## config.mk

```make
export PLATFORM = ihp-sg13g2
export DESIGN_NAME = number_display_driver
export DESIGN_NICKNAME = d
export VERILOG_FILES = /design/src/rtl/display_pkg.sv /design/src/rtl/bin16_to_bcd_seq.sv /design/src/rtl/number_display_driver.sv
export SDC_FILE = /design/constraint.sdc
export NUM_CORES = 1
export LEC_CHECK = 0
export BUFFER_PORTS_ARGS = -buffer_cell sg13g2_buf_4
export CORE_ASPECT_RATIO = 0.7
export CORE_MARGIN = 20
export CORE_UTILIZATION = 66
export DETAILED_ROUTE_END_ITERATION = 6
export GPL_TIMING_DRIVEN = 0
export PLACE_DENSITY = 0.88
export SYNTH_ARGS = -nofsm -noshare
export SYNTH_HDL_FRONTEND = slang
export SYNTH_SLANG_ARGS = --single-unit
```

## constraint.sdc

```tcl
create_clock -name clk -period 2.3 [get_ports clk]
set_clock_uncertainty 0.15 [all_clocks]
set_input_delay 0.46 -clock clk [delete_from_list [all_inputs] [get_ports clk]]
set_output_delay 0.46 -clock clk [all_outputs]
set_load 0.005 [all_outputs]
```

## src/rtl/display_pkg.sv

```systemverilog
// display_pkg: shared constants, types and helpers for the number display driver.
//   - Active-low seven-segment codes {g,f,e,d,c,b,a} for hex digits 0..F and the blank code.
//   - N_DIGITS: number of multiplexed digit slots on the display.
//   - conv_state_e: state of the sequential binary-to-BCD converter.
//   - seg_decode(): nibble to segment-code lookup.
package display_pkg;

    localparam int unsigned N_DIGITS = 8;

    localparam logic [6:0] SEG_0   = 7'h40;
    localparam logic [6:0] SEG_1   = 7'h79;
    localparam logic [6:0] SEG_2   = 7'h24;
    localparam logic [6:0] SEG_3   = 7'h30;
    localparam logic [6:0] SEG_4   = 7'h19;
    localparam logic [6:0] SEG_5   = 7'h12;
    localparam logic [6:0] SEG_6   = 7'h02;
    localparam logic [6:0] SEG_7   = 7'h78;
    localparam logic [6:0] SEG_8   = 7'h00;
    localparam logic [6:0] SEG_9   = 7'h10;
    localparam logic [6:0] SEG_A   = 7'h08;
    localparam logic [6:0] SEG_B   = 7'h03;
    localparam logic [6:0] SEG_C   = 7'h46;
    localparam logic [6:0] SEG_D   = 7'h21;
    localparam logic [6:0] SEG_E   = 7'h06;
    localparam logic [6:0] SEG_F   = 7'h0E;
    localparam logic [6:0] SEG_OFF = 7'h7F;

    typedef enum logic [1:0] {
        IDLE,
        LOAD,
        SHIFT,
        DONE
    } conv_state_e;

    function automatic logic [6:0] seg_decode(input logic [3:0] nib);
        logic [6:0] seg;
        seg = SEG_OFF;
        unique case (nib)
            4'h0: seg = SEG_0;
            4'h1: seg = SEG_1;
            4'h2: seg = SEG_2;
            4'h3: seg = SEG_3;
            4'h4: seg = SEG_4;
            4'h5: seg = SEG_5;
            4'h6: seg = SEG_6;
            4'h7: seg = SEG_7;
            4'h8: seg = SEG_8;
            4'h9: seg = SEG_9;
            4'hA: seg = SEG_A;
            4'hB: seg = SEG_B;
            4'hC: seg = SEG_C;
            4'hD: seg = SEG_D;
            4'hE: seg = SEG_E;
            4'hF: seg = SEG_F;
        endcase
        return seg;
    endfunction

endpackage

```

## src/rtl/bin16_to_bcd_seq.sv

```systemverilog
// bin16_to_bcd_seq: sequential double-dabble converter, 16-bit binary to 5 BCD digits.
// Watches bin; whenever it differs from the last captured value and the converter is idle,
// captures it and runs 16 shift/adjust steps. bcd only updates on completion, so it always
// holds a complete result.
// Ports:
//   clk   - system clock
//   rst   - synchronous active-high reset
//   bin   - binary value to convert
//   bcd   - last completed result, {ten-thousands, thousands, hundreds, tens, units}
//   busy  - high in LOAD, SHIFT and DONE
//   value - captured binary value (num_q), used by the hex display path
module bin16_to_bcd_seq
    import display_pkg::*;
(
    input  logic        clk,
    input  logic        rst,
    input  logic [15:0] bin,
    output logic [19:0] bcd,
    output logic        busy,
    output logic [15:0] value
);

    conv_state_e state_q;
    logic [15:0] num_q;
    logic [35:0] shift_q;
    logic [35:0] shift_adj;
    logic [3:0]  iter_q;
    logic [19:0] bcd_q;
    logic        busy_q;

    // Add 3 to every BCD nibble >= 5 before the shift so it carries correctly into the next digit.
    always_comb begin
        shift_adj = shift_q;
        for (int i = 0; i < 5; i++) begin
            if (shift_q[16 + 4 * i +: 4] >= 4'd5) begin
                shift_adj[16 + 4 * i +: 4] = shift_q[16 + 4 * i +: 4] + 4'd3;
            end
        end
    end

    always_ff @(posedge clk) begin
        if (rst) begin
            state_q <= IDLE;
            num_q   <= 16'd0;
            shift_q <= 36'd0;
            iter_q  <= 4'd0;
            bcd_q   <= 20'd0;
            busy_q  <= 1'b0;
        end else begin
            case (state_q)
                IDLE: begin
                    if (bin != num_q) begin
                        state_q <= LOAD;
                        busy_q  <= 1'b1;
                    end
                end
                LOAD: begin
                    num_q   <= bin;
                    shift_q <= {20'd0, bin};
                    iter_q  <= 4'd0;
                    state_q <= SHIFT;
                    busy_q  <= 1'b1;
                end
                SHIFT: begin
                    shift_q <= {shift_adj[34:0], 1'b0};
                    iter_q  <= iter_q + 4'd1;
                    if (iter_q == 4'd15) begin
                        state_q <= DONE;
                    end
                end
                DONE: begin
                    bcd_q   <= shift_q[35:16];
                    state_q <= IDLE;
                    busy_q  <= 1'b0;
                end
                default: begin
                    state_q <= IDLE;
                    busy_q  <= 1'b0;
                end
            endcase
        end
    end

    assign bcd   = bcd_q;
    assign busy  = busy_q;
    assign value = num_q;

endmodule

```

## src/rtl/number_display_driver.sv

```systemverilog
// number_display_driver: drives an 8-digit multiplexed active-low seven-segment display.
// Hex mode shows the captured number as 4 hex digits; decimal mode shows the 5-digit BCD
// result of the sequential converter. Optional leading-zero blanking in both modes.
// Ports:
//   clk         - system clock
//   rst         - synchronous active-high reset
//   number      - 16-bit value to display
//   dec_mode    - 1 = unsigned decimal, 0 = hex
//   blank_zeros - 1 = blank leading zeros (digit 0 always shown)
//   anodes      - active-low one-hot digit enables, bit 0 = rightmost digit
//   segments    - active-low {g,f,e,d,c,b,a}
//   busy        - BCD conversion in progress
module number_display_driver
    import display_pkg::*;
#(
    parameter int unsigned REFRESH_DIV = 100000
) (
    input  logic        clk,
    input  logic        rst,
    input  logic [15:0] number,
    input  logic        dec_mode,
    input  logic        blank_zeros,
    output logic [7:0]  anodes,
    output logic [6:0]  segments,
    output logic        busy
);

    localparam int unsigned CNT_W = (REFRESH_DIV > 1) ? $clog2(REFRESH_DIV) : 1;
    localparam logic [CNT_W-1:0] CNT_LAST = CNT_W'(REFRESH_DIV - 1);

    logic [CNT_W-1:0] cnt_q;
    logic [2:0]       idx_q;
    logic [19:0]      bcd;
    logic [15:0]      num_q;

    logic [3:0]       digits [N_DIGITS];
    logic [7:0]       used;
    logic [7:0]       lit;
    logic             seen_nonzero;
    logic [7:0]       anodes_d;
    logic [6:0]       segments_d;

    bin16_to_bcd_seq u_conv (
        .clk   (clk),
        .rst   (rst),
        .bin   (number),
        .bcd   (bcd),
        .busy  (busy),
        .value (num_q)
    );

    // Digit source mux.
    always_comb begin
        for (int k = 0; k < int'(N_DIGITS); k++) begin
            digits[k] = 4'h0;
        end
        if (dec_mode) begin
            for (int k = 0; k < 5; k++) begin
                digits[k] = bcd[4 * k +: 4];
            end
            used = 8'h1F;
        end else begin
            for (int k = 0; k < 4; k++) begin
                digits[k] = num_q[4 * k +: 4];
            end
            used = 8'h0F;
        end
    end

    // Walk from the most significant slot down; a digit is blanked only while every used digit
    // at or above it is zero.
    always_comb begin
        seen_nonzero = 1'b0;
        lit          = 8'h00;
        for (int k = int'(N_DIGITS) - 1; k >= 0; k--) begin
            if (used[k] && (digits[k] != 4'h0)) begin
                seen_nonzero = 1'b1;
            end
            lit[k] = used[k] && ((k == 0) || !blank_zeros || seen_nonzero);
        end
    end

    always_comb begin
        anodes_d   = 8'hFF;
        segments_d = SEG_OFF;
        if (lit[idx_q]) begin
            anodes_d[idx_q] = 1'b0;
            segments_d      = seg_decode(digits[idx_q]);
        end
    end

    always_ff @(posedge clk) begin
        if (rst) begin
            cnt_q    <= '0;
            idx_q    <= 3'd0;
            anodes   <= 8'hFF;
            segments <= SEG_OFF;
        end else begin
            if (cnt_q == CNT_LAST) begin
                cnt_q <= '0;
                idx_q <= idx_q + 3'd1;
            end else begin
                cnt_q <= cnt_q + CNT_W'(1);
            end
            anodes   <= anodes_d;
            segments <= segments_d;
        end
    end

endmodule

```

==> reports/qor.csv, run 1 <==
metric,value,unit
most frequent cell after synthesis,nand2_1,
DP Worst Slack,95.21,ps
cell family with most CP delay,buffers and inverters,
worst path cell trace,buf_4 > buf_1 > mux4_1 > nor2_1 > nor3_1 > a21oi_1 > buf_4 > buf_1 > nand2b_1 > nand4_1 > nand3b_1,
remaining global-route overflow,0,
global-route wire length before repair,44280,um
Synth area leader,dfrbpq_1,
Initial Utilization,69.29,%
Metal2 GRT Util,34.52,%
clock share of power,46.6,%
synthesized area,11620,um2
CTS tree,built,
Setup-failing EPs final,0,
PortBufs,33,
clk sinks,114,
width of the die,198.6,um
Min-Delay Path Class,in -> reg,
Placeable Area,16770,um2
Die Y-Extent,151.0,um
die area,29980,um2
Logic pwr share,8.3,%
Worst Hold Launch,number[3],
outcome,"complete, but fails checks",
Worst-path clk slew,20,ps
Routed Antenna Nets,0,
HPWL after DPL,19170,um
Hold EP,u_conv.value[3],
max-fanout violation count,1,
internal reg-to-reg setup slack,220,ps
RR Endpoint,segments[0],
"Primary FF master, synth",dfrbpq_1,
Switching Share,19.23,%
Avg Inst Size Synth,15.53,um2
Max Cap Violations,0,
Crit. End Element,flip-flop,
tap cells,0,
Flop pwr share,45.1,%
WL/cell,28.95,um
Worst-Skew Late Latency,370,ps
GPL Wtd Cong,0.4663,
"Hold Vio Cnt, Final",0,
failing checks,max-fanout violations,
hold-fix buffer count after cts,0,
Final period util,90.29,%
Pre-antenna DRT Iters,4,
max_slew headroom,87.43,%
Reg2Reg Depth,11,
Synth Warn #,1,
vias in the first global route,6180,
Fmax,481.5,MHz
worst slew pin tran,315.1,ps
CP Data Arrival Time,2170,ps
row count,28,
post-cts gate resize count,0,
# nets final,1011,
total CTS buffers,49,
startpoint types,flip-flop,
crit path kind,reg -> reg,
largest net degree at the start of global routing,17,
Buf/Inv on CP,4,
critical path's largest stage delay,320,ps
PwrDens,422.1,nW/um2
Top Usage Layer GRT,Metal2,
synth top area cells,"dfrbpq_1, nand2_1, a21oi_1",
Metal4 GRT Util,1.696,%
Post-route DRC,0,
Metal3 Wirelength,11750,um
Metal2 Wirelength,13800,um
Avg Vias per Cell,6.544,
layout cell share with drive strength beyond 1,9.970,%
hold path depth,3,
WL final,29040,um
number of I/O pins,36,
"top cells by count, synth","nand2_1, dfrbpq_1, a21oi_1",
Crit-path slowest cell,mux4_1,
share of the synthesized area in the top cell type,48.08,%
worst vdd ir,11.36,mV
RSZ-0062 raised after global routing,no,
NetSw,0.001203,W
Metal3 Resource Use GR,18.73,%
Antenna diodes,0,
H-tree depth,5,
Lkg Pwr,252.3,nW
Final Max Slew Viols,0,
CP max FO,8,
r2r startpoint,idx_q[1],
setup TNS,0,ps
Max Root-Sink Buffers,3,
Cell variety after synth,37,
Worst Slack Setup Final,223.3,ps
"Seq/Total Area, Yosys",48.08,%
Area growth syn-to-layout,27.66,%
Root Driver,buf_8,
Gate Count Post-Synth,748,
"flops & latches, synth",114,
internal power,0.005055,W
GRT Resource Usage Total,13.15,%
"Data required, critical path",2390,ps
initial antenna violation count,0,
total vias in the final route,6564,
initial DRC count,745,
setup bufs post-CTS,0,
WL Metal4,3311,um
post-layout min period,2077,ps
-- worst max-delay path by stage --
stage / startpoint / to / slack (ps) / cells after the start
CTS: idx_q[1] / segments[0] / 220 / 11
detailed placement: dec_mode / segments[1] / 100 / 12
finish: idx_q[1] / segments[0] / 220 / 11
floorplan: dec_mode / segments[3] / 640 / 8
global route: idx_q[1] / segments[0] / 100 / 11
global placement: dec_mode / segments[3] / 550 / 8
-- state kept, by name, indices dropped and copies added (netlist names), 2 cells and up --
signal and flops:
u_conv.state_q 2, u_conv.bcd 20, idx_q 3, segments 7, u_conv.shift_q 36, u_conv.iter_q 4
anodes 8, cnt_q 17, u_conv.value 16
-- per-stage QoR --
stage / std cells / utilization, % / total power [W] / cell area [um2] / hold slack (ps)
2_1_floorplan: 864 / - / 0.003139 / 12460 / 127.5
4_1_cts: 1003 / 88.45 / 0.006228 / 14830 / 124.9
3_3_place_gp: 897 / 77.16 / 0.003260 / 12940 / 141.4
6_report: 1003 / 88.45 / 0.006259 / 14830 / 135.8
3_5_place_dp: 940 / 79.03 / 0.003312 / 13250 / 143.0
5_1_grt: 1003 / 88.45 / 0.006407 / 14830 / 123.9
-- cells in the final DEF, fill, tap and decap left out, drive strengths merged, types with 12 or more instances in the layout --
master / netlist / routed
nand2b: 39 / 39
o21ai: 52 / 52
nand2: 116 / 116
mux2: 16 / 16
nor2b: 12 / 12
a22oi: 16 / 16
xnor2: 29 / 29
inv: 30 / 44
tiehi: 1 / 117
dfrbpq: 114 / 114
nor2: 75 / 75
nand3: 19 / 19
a21oi: 90 / 90
buf: 63 / 188
-- worst register-to-register path: stages, from the launching register on --
cell      delay [ps]
dfrbpq_1         190
buf_4            100
buf_1            260
mux4_1           320
nor2_1            80
nor3_1            60
a21oi_1          160
buf_4            160
buf_1            160
nand2b_1         120
nand4_1          130
nand3b_1          70
-- kinds of logic (layout without fill, tap and decap cells) --
logic type	after synthesis	after routing	synth area share [%]
xor gates and xnor gates	40	40	4.999
other	1	117	0.06248
and+or+nand+nor	312	312	22.49
DFF	114	114	48.08
muxes	21	21	4.140
AOI/OAI and AO/OA	167	167	13.63
buffers and inverters	93	232	6.592
-- layer usage --
metal | share of wire (%) | vias to the layer above
Metal5 | 0.59 | -
Metal4 | 11 | 29
Metal3 | 40 | 573
Metal2 | 48 | 2975
Metal1 | - | 2987
-- power by group through the flow --
stage,clock network [W],registers (W),logic (W)
5_1_grt,0.00302,0.00283,0.000555
4_1_cts,0.00291,0.00282,0.000495
3_5_place_dp,0,0.00284,0.000473
3_3_place_gp,0,0.00283,0.000425
2_1_floorplan,0,0.00282,0.000314
6_report,0.00292,0.00282,0.000518
-- final cells by class --
class / count / area [um2]
plain buffers: 63 / 596.9
repair buffers: 76 / 791.1
multi-input cells: 540 / 5258
tie cells: 117 / 849.1
inverters: 30 / 168.7
flip-flops and latches: 114 / 5585
fillers: 487 / 1936
clock inverters: 14 / 76.20
clock buffers: 49 / 1504
Note: power is estimated with default switching activity, not from simulation.
==> run 2: changes to the inputs <==
CELL_PAD_IN_SITES_DETAIL_PLACEMENT = 0   (was not set)
CELL_PAD_IN_SITES_GLOBAL_PLACEMENT = 1   (was not set)
CORE_UTILIZATION = 53   (was 66)
PLACE_DENSITY = not set   (was 0.88)
PLACE_DENSITY_LB_ADDON = 0.1   (was not set)
==> reports/qor.csv, run 2 (synthesis gave the netlist of run 1 again) <==
metric,value,unit,change
Min Hold Slack,129.1,ps,was 135.8 ps
global-route wire length before repair,37910,um,was 44280 um
max reg flops,36,,unchanged
WL final,24190,um,was 29040 um
Metal3 Wirelength,11160,um,was 11750 um
PwrDens,418.4,nW/um2,was 422.1 nW/um2
Initial Utilization,54.36,%,was 69.29%
Area growth syn-to-layout,27.66,%,unchanged
Placeable Area,21370,um2,was 16770 um2
hold-fix buffer count after cts,0,,unchanged
Avg Vias per Cell,5.734,,was 6.544
Worst-Skew Late Latency,360,ps,was 370 ps
remaining global-route overflow,0,,unchanged
PortBufs,33,,unchanged
post-layout min period,1950,ps,was 2077 ps
worst slew pin tran,300.8,ps,was 315.1 ps
Post-DP Area,13250,um2,unchanged
Worst Slack Setup Final,349.8,ps,was 223.3 ps
Post-route DRC,0,,unchanged
tap cells,0,,unchanged
most frequent cells in the layout,"tiehi, nand2_1, dfrbpq_1",,unchanged
"Hold Vio Cnt, Final",0,,unchanged
largest net degree at the start of global routing,17,,unchanged
Crit-path slowest cell,mux4_1,,unchanged
Pwr Total,0.006204,W,was 0.006259 W
startpoint types,flip-flop,,unchanged
Max Root-Sink Buffers,3,,unchanged
GRT Resource Usage Total,9.244,%,was 13.15%
"Data required, critical path",2390,ps,about the same
largest register by flop count,u_conv.shift_q,,unchanged
Crit. End Element,flip-flop,,unchanged
crit path kind,reg -> reg,,unchanged
Multi-input gate area,5258,um2,unchanged
worst path cell trace,buf_4 > buf_1 > mux4_1 > nor2_1 > nor3_1 > a21oi_1 > buf_4 > buf_1 > nand2b_1 > nand4_1 > nand3b_1,,unchanged
setup TNS,0,ps,unchanged
Root Driver,buf_8,,unchanged
H-tree depth,5,,unchanged
Setup-failing EPs final,0,,unchanged
Max Cap Violations,0,,unchanged
Fmax,512.8,MHz,was 481.5 MHz
post-cts gate resize count,0,,unchanged
max_slew headroom,88.00,%,was 87.43%
max-fanout violation count,1,,unchanged
layout cell share with drive strength beyond 1,9.970,%,unchanged
clk sinks,114,,unchanged
Min-Delay Path Class,in -> reg,,unchanged
Die Y-Extent,163.9,um,was 151.0 um
Pre-antenna DRT Iters,4,,unchanged
Metal2 Wirelength,12100,um,was 13800 um
Final Max Slew Viols,0,,unchanged
row count,32,,was 28
Final period util,84.79,%,was 90.29%
setup bufs post-CTS,0,,unchanged
total vias in the final route,5751,,was 6564
WL/cell,24.12,um,was 28.95 um
failing checks,max-fanout violations,,unchanged
initial DRC count,300,,was 745
WL Metal4,912,um,was 3311 um
HPWL after DPL,18400,um,was 19170 um
Routed Antenna Nets,0,,unchanged
width of the die,216.9,um,was 198.6 um
post-route cell area,14830,um2,unchanged
total CTS buffers,49,,unchanged
Fill cells,1034,,was 487
die area,35550,um2,was 29980 um2
worst vdd ir,19.59,mV,was 11.36 mV
# nets final,1011,,unchanged
critical path's largest stage delay,290,ps,was 320 ps
initial antenna violation count,0,,unchanged
outcome,"complete, but fails checks",,unchanged
GPL Wtd Cong,0.5210,,was 0.4663
"most common cell after layout, fill and taps aside",tiehi,,unchanged
CTS tree,built,,unchanged
number of I/O pins,36,,unchanged
Worst-path clk slew,20,ps,about the same
CP Data Arrival Time,2040,ps,was 2170 ps
RSZ-0062 raised after global routing,no,,unchanged
Lkg Pwr,501.9,nW,was 252.3 nW
Storage cell area,5585,um2,unchanged
CP max FO,8,,unchanged
Antenna diodes,0,,unchanged
vias in the first global route,5774,,was 6180
DP Worst Slack,122.5,ps,was 95.21 ps
-- run 2: cell counts in the layout (fill, tap and decap cells not counted) --
Identical to the previous run, type by type.
-- run 2: critical path, delay by kind of cell (launching register included) --
kind            cells  cell delay (ps)
compound gates      1              160
simple gates        5              420
buf+inv             4              630
flops               1              180
mux                 1              290
-- run 2: power breakdown --
group	total [W]	switching (W)	internal [W]
registers	0.00282	0.0000407	0.00278
clock network	0.00290	0.000826	0.00207
logic	0.000483	0.000282	0.000201
total	0.00620	0.00115	0.00505
-- run 2: worst paths after layout --
check        cells past startpoint      start  slack [ps]               to
min                              3  number[2]         130  u_conv.value[2]
max                             11   idx_q[1]         350      segments[0]
max reg2reg                     11   idx_q[1]         350      segments[0]
min reg2reg                      1   cnt_q[0]         160         cnt_q[0]
-- run 2: stage by stage --
step	cells	utilization [%]
3_3_place_gp	897	60.55
6_report	1003	69.40
3_5_place_dp	940	62.01
4_1_cts	1003	69.40
5_1_grt	1003	69.40
2_1_floorplan	864	-
-- run 2: layout make-up --
| cell class | count | area share (%) |
|---|---|---|
| timing repair buffer | 76 | 5.335 |
| sequential | 114 | 37.66 |
| clock buffer | 49 | 10.14 |
| multi-input combinational | 540 | 35.46 |
| clock inverter | 14 | 0.5139 |
| buffer | 63 | 4.025 |
| inverter | 30 | 1.138 |
| tie | 117 | 5.726 |
-- run 2: layer usage --
layer	share of wire, %	up-vias	GRT usage, %
Metal1	-	2987	-
Metal2	50	2577	22.70
Metal3	46	182	15.20
Metal4	3.8	5	0
Metal5	0.087	-	0
==> run 3: changes to the inputs <==
CORE_UTILIZATION = 49   (was 53)
clock period = 1.8 ns   (was 2.3 ns; I/O delays follow)
==> reports/qor.csv, run 3 (synthesis gave the netlist of run 1 again) <==
metric,value,unit,change
startpoint types,primary input,,was flip-flop
crit path kind,in -> reg,,was reg -> reg
Avg Vias per Cell,5.796,,was 5.734
Worst-Skew Late Latency,360,ps,about the same
Root Driver,buf_8,,unchanged
tap cells,0,,unchanged
Post-route DRC,0,,unchanged
Antenna diodes,0,,unchanged
"Data required, critical path",1890,ps,was 2390 ps
Worst-path clk slew,20,ps,about the same
Max Root-Sink Buffers,3,,unchanged
most frequent cells in the layout,"tiehi, nand2_1, dfrbpq_1",,unchanged
Worst Hold Launch,number[15],,was number[2]
CTS tree,built,,unchanged
worst slew pin tran,252.1,ps,was 300.8 ps
# nets final,1020,,was 1011
Metal3 Resource Use GR,14.96,%,was 15.20%
largest register by flop count,u_conv.shift_q,,unchanged
Routed Antenna Nets,0,,unchanged
setup TNS,0,ps,unchanged
Top Usage Layer GRT,Metal2,,unchanged
total vias in the final route,5866,,was 5751
total CTS buffers,49,,unchanged
PwrDens,530.1,nW/um2,was 418.4 nW/um2
Multi-input gate area,5264,um2,was 5258 um2
initial DRC count,317,,was 300
Area growth syn-to-layout,28.69,%,was 27.66%
Storage cell area,5585,um2,unchanged
WL final,24880,um,was 24190 um
GPL Wtd Cong,0.5136,,was 0.5210
Reg2Reg Depth,11,,unchanged
"Hold Vio Cnt, Final",0,,unchanged
Final Max Slew Viols,0,,unchanged
GRT Resource Usage Total,8.935,%,was 9.244%
Die Y-Extent,168.8,um,was 163.9 um
Lkg Pwr,594.9,nW,was 501.9 nW
Metal2 GRT Util,21.52,%,was 22.70%
max-fanout violation count,1,,unchanged
outcome,"complete, but fails checks",,unchanged
remaining global-route overflow,0,,unchanged
clk sinks,114,,unchanged
Initial Utilization,50.65,%,was 54.36%
number of I/O pins,36,,unchanged
hold path depth,3,,unchanged
post-layout min period,1727,ps,
initial antenna violation count,0,,unchanged
Hold EP,u_conv.value[15],,was u_conv.value[2]
Min-Delay Path Class,in -> reg,,unchanged
H-tree depth,5,,unchanged
vias in the first global route,5810,,was 5774
width of the die,224.0,um,was 216.9 um
Max Cap Violations,0,,unchanged
"most common cell after layout, fill and taps aside",tiehi,,unchanged
internal reg-to-reg setup slack,80,ps,was 350 ps
Fill cells,1157,,was 1034
global-route wire length before repair,39100,um,was 37910 um
row count,33,,was 32
CP max FO,8,,unchanged
layout cell share with drive strength beyond 1,10.77,%,was 9.970%
Placeable Area,22930,um2,was 21370 um2
r2r startpoint,idx_q[1],,unchanged
Metal4 GRT Util,0,%,unchanged
Final period util,95.92,%,
max reg flops,36,,unchanged
HPWL after DPL,19200,um,was 18400 um
PortBufs,33,,unchanged
Fmax,579.2,MHz,
CP Data Arrival Time,1820,ps,was 2040 ps
Pre-antenna DRT Iters,4,,unchanged
worst vdd ir,9.597,mV,was 19.59 mV
RSZ-0062 raised after global routing,no,,unchanged
WL/cell,24.59,um,was 24.12 um
die area,37820,um2,was 35550 um2
Crit. End Element,flip-flop,,unchanged
RR Endpoint,segments[1],,was segments[0]
Setup-failing EPs final,0,,unchanged
Min Hold Slack,35.95,ps,was 129.1 ps
failing checks,max-fanout violations,,unchanged
max_slew headroom,89.94,%,was 88.00%
largest net degree at the start of global routing,17,,unchanged
## run 3: how the worst max path moves through the flow
stage	from	endpoint	depth (start not counted)
floorplan	dec_mode	segments[3]	8
global placement	dec_mode	segments[3]	8
detailed placement	dec_mode	segments[1]	12
CTS	u_conv.state_q[1]	u_conv.iter_q[3]	9
global route	idx_q[1]	segments[1]	11
finish	dec_mode	segments[0]	13
## run 3: cell type report
type | instances | area share (%)
Tie cell | 117 | 5.680
Multi-Input combinational cell | 540 | 35.21
Clock inverter | 14 | 0.5098
Buffer | 63 | 3.993
Inverter | 30 | 1.129
Clock buffer | 49 | 10.06
Timing Repair Buffer | 85 | 6.057
Sequential cell | 114 | 37.36
## run 3: power breakdown
| group | switching (W) | internal [W] |
|---|---|---|
| clock network | 0.00104 | 0.00265 |
| logic | 0.000372 | 0.000263 |
| registers | 0.0000518 | 0.00355 |
## run 3: timing repair
| action | in CTS | in global routing |
|---|---|---|
| resized for setup | 5 | 7 |
| pin swaps | 0 | 2 |
| hold buffers | 2 | 0 |
| setup buffers | 0 | 7 |
| endpoints found under the setup margin | 7 | 16 |
| hold endpoints to repair | 2 | 0 |
## run 3: metrics by stage
stage	power (W)	worst slack, ps	cells	cell area, um2	utilization [%]
floorplan	0.004011	239.4	864	12460	-
global placement	0.004181	130.8	897	12940	56.41
detailed placement	0.004240	-317.9	940	13250	57.77
CTS	0.007933	36.57	1005	14880	64.88
global route	0.008164	6.781	1012	14950	65.19
finish	0.007925	73.37	1012	14950	65.19
## run 3: critical path, cell delays in order
cell and delay, ps:
buf_16 60, buf_16 60, buf_1 210, inv_4 80
nor4_2 210, a22oi_1 190, buf_1 100, buf_1 70
buf_1 60, buf_1 60, or2_1 120, o21ai_1 120
nand3b_1 100
## run 3: metal layers
layer | wire length (um) | part of all wire (%)
Metal2 | 12150 | 49
Metal3 | 11760 | 47
Metal4 | 966 | 3.9
Metal5 | 0 | 0
